===== config.mk =====
export PLATFORM = ihp-sg13g2
export DESIGN_NAME = alu_deco_pipe
export DESIGN_NICKNAME = d
export VERILOG_FILES = /design/src/rtl/alu_deco_pipe.sv
export SDC_FILE = /design/constraint.sdc
export NUM_CORES = 1
export LEC_CHECK = 0
export BUFFER_PORTS_ARGS = -buffer_cell sg13g2_buf_2
export CORE_MARGIN = 24
export CORE_UTILIZATION = 57
export CTS_BUF_LIST = sg13g2_buf_4 sg13g2_buf_8
export DETAILED_ROUTE_END_ITERATION = 12
export PLACE_DENSITY = 0.86
export SYNTH_ARGS = -nofsm -noshare
export SYNTH_HDL_FRONTEND = slang
export SYNTH_SLANG_ARGS = --single-unit
export TNS_END_PERCENT = 50

===== constraint.sdc =====
create_clock -name clk -period 1.45 [get_ports clk]
set_input_delay 0.145 -clock clk [delete_from_list [all_inputs] [get_ports clk]]
set_output_delay 0.145 -clock clk [all_outputs]
set_load 0.01 [all_outputs]

===== src/rtl/alu_deco_pipe.sv =====
// ALU control decoder with a valid/ready output register and a multicycle
// occupancy tracker for RV32M ops.
module alu_deco_pipe #(
    parameter int unsigned CTRL_W  = 5,
    parameter bit          EN_M    = 1'b1,
    parameter int unsigned MUL_LAT = 3,
    parameter int unsigned DIV_LAT = 32
) (
    input  logic              clk,
    input  logic              rst_n,
    input  logic              in_valid,
    output logic              in_ready,
    input  logic [1:0]        op,
    input  logic [6:0]        opcode,
    input  logic [2:0]        funct3,
    input  logic [6:0]        funct7,
    output logic              out_valid,
    input  logic              out_ready,
    output logic [CTRL_W-1:0] alu_ctrl,
    output logic              illegal,
    output logic              multicycle,
    output logic              busy,
    output logic              mc_done
);

    localparam int unsigned MaxLat = (MUL_LAT > DIV_LAT) ? MUL_LAT : DIV_LAT;
    localparam int unsigned CntW   = $clog2(MaxLat + 1);
    localparam logic [CntW-1:0] MulInit = CntW'(MUL_LAT - 1);
    localparam logic [CntW-1:0] DivInit = CntW'(DIV_LAT - 1);

    localparam logic [6:0] OpLoad   = 7'b0000011;
    localparam logic [6:0] OpStore  = 7'b0100011;
    localparam logic [6:0] OpBranch = 7'b1100011;
    localparam logic [6:0] OpImm    = 7'b0010011;
    localparam logic [6:0] OpReg    = 7'b0110011;
    localparam logic [6:0] OpJal    = 7'b1101111;
    localparam logic [6:0] OpJalr   = 7'b1100111;

    localparam logic [6:0] F7Base = 7'b0000000;
    localparam logic [6:0] F7Alt  = 7'b0100000;
    localparam logic [6:0] F7Mul  = 7'b0000001;

    localparam logic [4:0] CodeAdd  = 5'd0;
    localparam logic [4:0] CodeSub  = 5'd1;
    localparam logic [4:0] CodeAnd  = 5'd2;
    localparam logic [4:0] CodeOr   = 5'd3;
    localparam logic [4:0] CodeXor  = 5'd4;
    localparam logic [4:0] CodeSll  = 5'd5;
    localparam logic [4:0] CodeSrl  = 5'd6;
    localparam logic [4:0] CodeSra  = 5'd7;
    localparam logic [4:0] CodeBeq  = 5'd8;
    localparam logic [4:0] CodeJal  = 5'd9;
    localparam logic [4:0] CodeSlt  = 5'd10;
    localparam logic [4:0] CodeSltu = 5'd11;
    localparam logic [4:0] CodeBne  = 5'd12;
    localparam logic [4:0] CodeBlt  = 5'd13;
    localparam logic [4:0] CodeBge  = 5'd14;
    localparam logic [4:0] CodeBltu = 5'd15;
    localparam logic [4:0] CodeBgeu = 5'd16;
    localparam logic [4:0] CodeMul  = 5'd17;
    localparam logic [4:0] CodeDiv  = 5'd21;

    typedef enum logic [1:0] {StIdle, StHold, StMcWait} state_e;

    state_e          state_q;
    logic [CntW-1:0] cnt_q;
    logic            div_q;

    logic [4:0] base_code;
    logic [4:0] dec_code;
    logic       dec_ok;
    logic       dec_mc;
    logic       dec_div;

    // Shared funct3 table for the base integer ops of I-type and R-type.
    always_comb begin
        base_code = CodeAdd;
        unique case (funct3)
            3'b000: base_code = CodeAdd;
            3'b001: base_code = CodeSll;
            3'b010: base_code = CodeSlt;
            3'b011: base_code = CodeSltu;
            3'b100: base_code = CodeXor;
            3'b101: base_code = CodeSrl;
            3'b110: base_code = CodeOr;
            3'b111: base_code = CodeAnd;
            default: base_code = CodeAdd;
        endcase
    end

    // Main decode; anything not matched falls out as illegal with code 0.
    always_comb begin
        dec_code = CodeAdd;
        dec_ok   = 1'b0;
        unique case (op)
            2'b00: dec_ok = (opcode == OpLoad) || (opcode == OpStore);
            2'b01: begin
                if (opcode == OpBranch) begin
                    dec_ok = 1'b1;
                    case (funct3)
                        3'b000:  dec_code = CodeBeq;
                        3'b001:  dec_code = CodeBne;
                        3'b100:  dec_code = CodeBlt;
                        3'b101:  dec_code = CodeBge;
                        3'b110:  dec_code = CodeBltu;
                        3'b111:  dec_code = CodeBgeu;
                        default: dec_ok   = 1'b0;
                    endcase
                end
            end
            2'b10: begin
                if (opcode == OpImm) begin
                    dec_code = base_code;
                    if (funct3 == 3'b001) begin
                        dec_ok = (funct7 == F7Base);
                    end else if (funct3 == 3'b101) begin
                        dec_ok = (funct7 == F7Base) || (funct7 == F7Alt);
                        if (funct7 == F7Alt) dec_code = CodeSra;
                    end else begin
                        dec_ok = 1'b1;
                    end
                end else if (opcode == OpReg) begin
                    if (funct7 == F7Base) begin
                        dec_code = base_code;
                        dec_ok   = 1'b1;
                    end else if (funct7 == F7Alt) begin
                        if (funct3 == 3'b000) begin
                            dec_code = CodeSub;
                            dec_ok   = 1'b1;
                        end else if (funct3 == 3'b101) begin
                            dec_code = CodeSra;
                            dec_ok   = 1'b1;
                        end
                    end else if ((funct7 == F7Mul) && EN_M) begin
                        dec_code = CodeMul + {2'b00, funct3};
                        dec_ok   = 1'b1;
                    end
                end
            end
            2'b11: begin
                if (opcode == OpJal) begin
                    dec_code = CodeJal;
                    dec_ok   = 1'b1;
                end else if ((opcode == OpJalr) && (funct3 == 3'b000)) begin
                    dec_ok = 1'b1;
                end
            end
            default: dec_ok = 1'b0;
        endcase
        if (!dec_ok) dec_code = CodeAdd;
    end

    assign dec_mc  = dec_ok && (dec_code >= CodeMul);
    assign dec_div = dec_ok && (dec_code >= CodeDiv);

    // A held multicycle result blocks the same-cycle refill so occupancy starts cleanly.
    assign in_ready = (state_q == StIdle) ||
                      ((state_q == StHold) && out_ready && !multicycle);

    // Handshake FSM with registered outputs and occupancy countdown.
    always_ff @(posedge clk or negedge rst_n) begin
        if (!rst_n) begin
            state_q    <= StIdle;
            cnt_q      <= '0;
            div_q      <= 1'b0;
            out_valid  <= 1'b0;
            alu_ctrl   <= '0;
            illegal    <= 1'b0;
            multicycle <= 1'b0;
            busy       <= 1'b0;
            mc_done    <= 1'b0;
        end else begin
            mc_done <= 1'b0;
            unique case (state_q)
                StIdle: begin
                    if (in_valid) begin
                        state_q    <= StHold;
                        out_valid  <= 1'b1;
                        alu_ctrl   <= CTRL_W'(dec_code);
                        illegal    <= !dec_ok;
                        multicycle <= dec_mc;
                        div_q      <= dec_div;
                    end
                end
                StHold: begin
                    if (out_ready) begin
                        if (multicycle) begin
                            state_q   <= StMcWait;
                            out_valid <= 1'b0;
                            busy      <= 1'b1;
                            cnt_q     <= div_q ? DivInit : MulInit;
                            // A one-cycle occupancy finishes in its first cycle.
                            mc_done   <= ((div_q ? DivInit : MulInit) == '0);
                        end else if (in_valid) begin
                            alu_ctrl   <= CTRL_W'(dec_code);
                            illegal    <= !dec_ok;
                            multicycle <= dec_mc;
                            div_q      <= dec_div;
                        end else begin
                            state_q   <= StIdle;
                            out_valid <= 1'b0;
                        end
                    end
                end
                StMcWait: begin
                    if (cnt_q == '0) begin
                        state_q <= StIdle;
                        busy    <= 1'b0;
                    end else begin
                        cnt_q   <= cnt_q - CntW'(1);
                        mc_done <= (cnt_q == CntW'(1));
                    end
                end
                default: state_q <= StIdle;
            endcase
        end
    end

endmodule


==> impl_summary.txt, run 1 <==
----------------------------------------------------
[Cells and area]
  Fraction of layout instances using a drive strength above 1 ... 0.233
  Core Util, Final ... 0.683
  Number of standard cells in the final layout excluding fillers ... 223
  N_diodes ... 0
  Area growth syn-to-layout ... 14.6%
  Post-route standard cell area excluding fillers ... 2930 µm²
  Final layout net count ... 247

[Timing]
  Final worst-path cycle share ... 0.882
  Relative slew slack ... 0.854
  Number of failing setup endpoints in the final timing report ... 0
  Setup Total Neg Slack ... 0 ns
  Minimum hold slack ... 0.161 ns
  Worst Tran Pin Value ... 0.365 ns
  Final critical delay including setup and external delays ... 1.28 ns
  RSZ-0062 raised after global routing ... false
  Setup slack of the critical path after layout ... 0.172 ns
  Max-fanout violation count ... 0
  Max-slew violation count ... 0
  Timing-limited maximum frequency ... 782 MHz
  Hold violation count in the final report ... 0
  Setup skew after layout ... 0.00247 ns

[Synthesis]
  Most common flop cell mapped by yosys ... sg13g2_dfrbpq_1
  Yosys top cell by area ... sg13g2_dfrbpq_1
  Synthesized net count ... 204
  Flop and latch count out of synthesis ... 19
  Part of the Yosys area used for sequential elements ... 0.364
  Top area cells in the synthesized netlist ... sg13g2_dfrbpq_1 36%, sg13g2_o21ai_1 6.0%, sg13g2_nor2_1 5.1%, sg13g2_nor3_1 3.9%, sg13g2_a21oi_1 3.5%
  Fraction of post-synthesis cell area in the top cell type by area ... 0.364
  Mean Syn Cell Area ... 14.1 µm²
  Count of different cell masters after synthesis ... 31
  Post-Syn Area ... 2560 µm²
  Most used standard cell by instance count after synthesis ... sg13g2_dfrbpq_1
  Most frequent cells after synthesis ... 19 x sg13g2_dfrbpq_1, 18 x sg13g2_nor2_1, 17 x sg13g2_o21ai_1
  Gate count after technology mapping ... 181
  Synth warnings ... 1

[Critical path]
  Worst-path cell chain ... nor4_2, a21o_1, nor2b_1, inv_1, o21ai_1, a22oi_1, inv_1
  CP Class ... reg2reg
  Max incr delay on CP ... 0.24 ns
  Most frequent cell on the critical path ... sg13g2_inv_1
  Sort of element at the start of the critical path ... flip-flop
  Master of the slowest instance on the critical path ... sg13g2_dfrbpq_1
  CP Max Fanout ... 7
  Data required time at the worst endpoint ... 1.52 ns
  Critical Path Sink Type ... flip-flop
  Endpoint arrival time on the critical path ... 1.35 ns

[Routing]
  Detailed Routing Iterations Pass 1 ... 4
  Residual DRC ... 0
  Number of routed nets with antenna violations ... 0
  Metal2 wire length ... 2990 µm
  Metal3 wire len ... 2290 µm
  Aggregate routed wire length ... 5390 µm
  Routed vias ... 1471
  Starting DRC count in detailed routing ... 121
  Wire length per cell ... 24.2 µm
  Avg Vias per Cell ... 6.60
  Metal4 wire length ... 101 µm

[Global routing]
  Antenna violations before repair ... 0
  Residual overflow from global routing ... 0
  Number of global-route vias before repair ... 1431
  Wire length of the first global-routing pass ... 8600 µm
  All-Layer GR Usage ... 0.0594
  Maximum number of pins on one net before global-route repair ... 9

[Place]
  Post-detailed-placement cell area ... 2850 µm²
  Half-perimeter wire length of the detailed placement result ... 4420 µm
  Placed Cells ... 217
  Pre-CTS setup slack ... 0.0726 ns
  Count of buffers from port buffering ... 33
  Gpl congestion ... 0.506

[Clock network]
  Clock transition at the register clock pins on the worst setup and hold paths after CTS ... 0.04 ns
  TritonCTS buffer count ... 5
  TritonCTS sink count ... 19
  Hold-fix buffers, CTS ... 0
  TritonCTS clock tree ... built
  Clock insertion delay at the later pin of the skew report ... 0.19 ns
  Root buffer selected by CTS ... sg13g2_buf_4
  Number of buffers on the longest clock path ... 2
  CTS resizes ... 0
  Setup Buffers After CTS ... 0
  Max H-tree Level ... 2

[Die]
  Well tap count ... 0
  Row count ... 17
  Die Outline Area ... 13200 µm²
  Die width ... 115 µm
  Starting density of the core ... 0.596
  Die Height ... 115 µm
  Core Footprint ... 4290 µm²
  Number of primary I/O pins ... 34

[Pwr]
  Leakage power ... 101 nW
  Maximum vdd ir drop ... 1.44 mV
  Design Power ... 1.21 mW
  Power density over the cells ... 414 nW/µm²

[Outcome]
  Result of the run ... completed

[Hold path]
  Hold WC Path Type ... in2async

[Job]
  Total of max-cap violations ... 0

----------------------------------------------------
layer usage:
layer / up-vias / track usage / part of all wire
Metal1: 752 / - / -
Metal2: 691 / 0.156 / 0.56
Metal3: 28 / 0.0895 / 0.43
Metal4: 0 / 0 / 0.019
Metal5: - / 0 / 0
cells in the final DEF, fill, tap and decap left out, types with 4 or more instances in the layout:
master	synthesis	layout
sg13g2_nand2b_1	7	7
sg13g2_a22oi_1	4	4
sg13g2_a21oi_1	10	10
sg13g2_inv_1	16	17
sg13g2_and3_1	4	4
sg13g2_a221oi_1	6	6
sg13g2_buf_1	0	9
sg13g2_buf_2	5	33
sg13g2_buf_4	0	5
sg13g2_nor3_1	11	11
sg13g2_nor4_1	6	6
sg13g2_o21ai_1	17	17
sg13g2_nand2_1	10	10
sg13g2_nand3b_1	4	4
sg13g2_dfrbpq_1	19	19
sg13g2_or3_2	4	4
sg13g2_and2_1	6	6
sg13g2_nor2_1	18	18
sg13g2_nor2b_1	6	6
sg13g2_nor4_2	4	4
logic make-up after synthesis:
family                 after synthesis  share of synthesized area
XOR/XNOR                             2                     0.0114
AND/OR/NAND/NOR                     95                      0.380
AO/OA/AOI/OAI                       40                      0.162
multiplexers                         3                     0.0213
buffers and inverters               22                     0.0610
flip-flops                          19                      0.364
state kept, by name, summed over array words and instances, names as in the netlist:
register,count
state_q,2
illegal,1
alu_ctrl,5
out_valid,1
cnt_q,6
busy,1
multicycle,1
mc_done,1
div_q,1
worst max-delay path: cells and delay by family, from the launching register on:
kind | cells | cell delay [ns]
compound gates | 3 | 0.33
flops | 1 | 0.24
buf+inv | 2 | 0.19
simple gates | 2 | 0.41
power by group:
| group | total [mW] | internal (mW) | switching, mW |
|---|---|---|---|
| Combinational | 0.169 | 0.0758 | 0.0930 |
| Clock | 0.243 | 0.129 | 0.115 |
| Sequential | 0.801 | 0.765 | 0.0356 |
| Total | 1.21 | 0.970 | 0.243 |
worst paths after layout:
path	from	slack, ns	cells past startpoint	endpoint
max	cnt_q[0]	0.17	7	cnt_q[3]
min	rst_n	0.16	1	cnt_q[1]
max reg2reg	cnt_q[0]	0.17	7	cnt_q[3]
min reg2reg	alu_ctrl[4]	0.29	2	alu_ctrl[4]
max in group asynchronous	rst_n	1.00	2	state_q[1]
min in group clk	in_valid	0.16	3	state_q[0]
final cells by class:
type | instances | area, µm²
Multi-Input combinational cell | 140 | 1470
Fill cell | 210 | 1360
Sequential cell | 19 | 931
Timing Repair Buffer | 42 | 365
Inverter | 16 | 87.1
Clock buffer | 5 | 72.6
Clock inverter | 1 | 5.44
No activity file was read; power rests on OpenSTA's default activity.
==> run 2, diff against run 1 <==
CORE_UTILIZATION = 46   (was 57)
PLACE_DENSITY = 0.72   (was 0.86)
==> impl_summary.txt, run 2 (synthesis gave the netlist of run 1 again) <==
----------------------------------------------------
[Timing]
  RSZ-0062 raised after global routing ... false
  Final critical delay including setup and external delays ... 1.26 ns
  Setup slack of the critical path after layout ... 0.193 ns
  Timing-limited maximum frequency ... 795 MHz
  Max-fanout violation count ... 0
  Number of failing setup endpoints in the final timing report ... 0
  Setup Total Neg Slack ... 0 ns
  Final worst-path cycle share ... 0.867
  Setup skew after layout ... 0.00270 ns
  Hold violation count in the final report ... 0
  Relative slew slack ... 0.867
  Max-slew violation count ... 0
  Worst Tran Pin Value ... 0.333 ns

[Pwr]
  Power density over the cells ... 411 nW/µm²
  Leakage power ... 161 nW
  Maximum vdd ir drop ... 1.03 mV

[Clock network]
  Setup Buffers After CTS ... 0
  Hold-fix buffers, CTS ... 0
  TritonCTS sink count ... 19
  Clock insertion delay at the later pin of the skew report ... 0.18 ns
  Max H-tree Level ... 2
  TritonCTS buffer count ... 5
  TritonCTS clock tree ... built
  Root buffer selected by CTS ... sg13g2_buf_4
  Number of buffers on the longest clock path ... 2
  Clock transition at the register clock pins on the worst setup and hold paths after CTS ... 0.04 ns
  CTS resizes ... 0

[Place]
  Gpl congestion ... 0.496
  Half-perimeter wire length of the detailed placement result ... 4380 µm
  Count of buffers from port buffering ... 33
  Pre-CTS setup slack ... 0.0780 ns

[Cells and area]
  Largest Register ... cnt_q
  Commonest cells after routing, fill and taps aside ... 33 x sg13g2_buf_2, 19 x sg13g2_dfrbpq_1, 18 x sg13g2_nor2_1
  Max reg flops ... 6
  Biggest regs ... cnt_q x6, alu_ctrl x5, state_q x2
  Fraction of layout instances using a drive strength above 1 ... 0.233
  Final layout net count ... 247
  Most common cell after layout, fill and taps aside ... sg13g2_buf_2
  Area growth syn-to-layout ... 14.6%
  N_diodes ... 0

[Critical path]
  Crit Reg-Reg Startpoint ... cnt_q[0]
  CP Class ... reg2reg
  Data required time at the worst endpoint ... 1.52 ns
  Endpoint arrival time on the critical path ... 1.33 ns
  CP Max Fanout ... 7
  Launching element of the worst setup path ... cnt_q[0]
  Setup crit end ... cnt_q[3]
  Critical Path Sink Type ... flip-flop
  Worst reg-to-reg path cell count ... 7
  Reg-to-Reg End ... cnt_q[3]
  Reg2reg setup slack ... 0.19 ns
  Sort of element at the start of the critical path ... flip-flop

[Routing]
  Aggregate routed wire length ... 5190 µm
  Detailed Routing Iterations Pass 1 ... 4
  Wire length per cell ... 23.3 µm
  Number of routed nets with antenna violations ... 0
  Metal4 wire length ... 191 µm
  Metal3 wire len ... 2190 µm
  Avg Vias per Cell ... 6.40
  Routed vias ... 1428
  Metal2 wire length ... 2810 µm
  Starting DRC count in detailed routing ... 94
  Residual DRC ... 0
  Uppermost layer routed ... Metal4

[Hold path]
  Hold WC Path Type ... in2reg

[Global routing]
  Antenna violations before repair ... 0
  Maximum number of pins on one net before global-route repair ... 9
  All-Layer GR Usage ... 0.0486
  Residual overflow from global routing ... 0
  Wire length of the first global-routing pass ... 8640 µm
  Number of global-route vias before repair ... 1456

[Die]
  Row count ... 19
  Die width ... 123 µm
  Core Footprint ... 5340 µm²
  Starting density of the core ... 0.478
  Number of primary I/O pins ... 34
  Die Height ... 123 µm
  Die Outline Area ... 15000 µm²
  Well tap count ... 0

[Job]
  Total of max-cap violations ... 0

[Outcome]
  Result of the run ... completed

----------------------------------------------------
[run 2: worst max-delay path, stage by stage, from the launching register on]
cell and delay (ns):
sg13g2_dfrbpq_1 0.24, sg13g2_nor4_2 0.23, sg13g2_a21o_1 0.17, sg13g2_nor2b_1 0.17, sg13g2_inv_1 0.15, sg13g2_o21ai_1 0.07, sg13g2_a22oi_1 0.09, sg13g2_inv_1 0.04
[run 2: stage by stage]
stage	utilization	area (µm²)	hold WS, ns	cells	total power [mW]
CTS	0.548	2930	0.154	223	1.21
finish	0.548	2930	0.159	223	1.20
floorplan	-	2560	0.242	181	0.903
detailed placement	0.534	2850	0.287	217	0.976
global route	0.548	2930	0.155	223	1.26
global placement	0.534	2850	0.281	217	0.969
[run 2: layer usage]
metal | up-vias | GRT usage
Metal1 | 753 | -
Metal2 | 641 | 0.125
Metal3 | 34 | 0.0728
Metal4 | 0 | 0.00270
Metal5 | - | 0
[run 2: worst min-delay path by stage]
stage,depth (start not counted),from,slack (ns),to
after floorplan,0,rst_n,0.24,alu_ctrl[0]
after global placement,2,alu_ctrl[4],0.28,alu_ctrl[4]
after detailed placement,2,alu_ctrl[1],0.29,alu_ctrl[1]
after CTS,3,in_valid,0.15,state_q[0]
after global routing,3,in_valid,0.15,state_q[0]
final,3,in_valid,0.16,state_q[0]
[run 2: power by group]
| group | switching, mW | total [mW] | internal [mW] |
|---|---|---|---|
| sequential | 0.0358 | 0.801 | 0.765 |
| combinational | 0.0915 | 0.167 | 0.0758 |
| clock | 0.108 | 0.236 | 0.128 |
| total | 0.235 | 1.20 | 0.970 |
[run 2: area by class of cell]
type | count | area (µm²)
multi-input cells | 140 | 1470
clock inverters | 1 | 5.44
fillers | 319 | 2410
repair buffers | 42 | 365
clock buffers | 5 | 72.6
flip-flops and latches | 19 | 931
inverters | 16 | 87.1
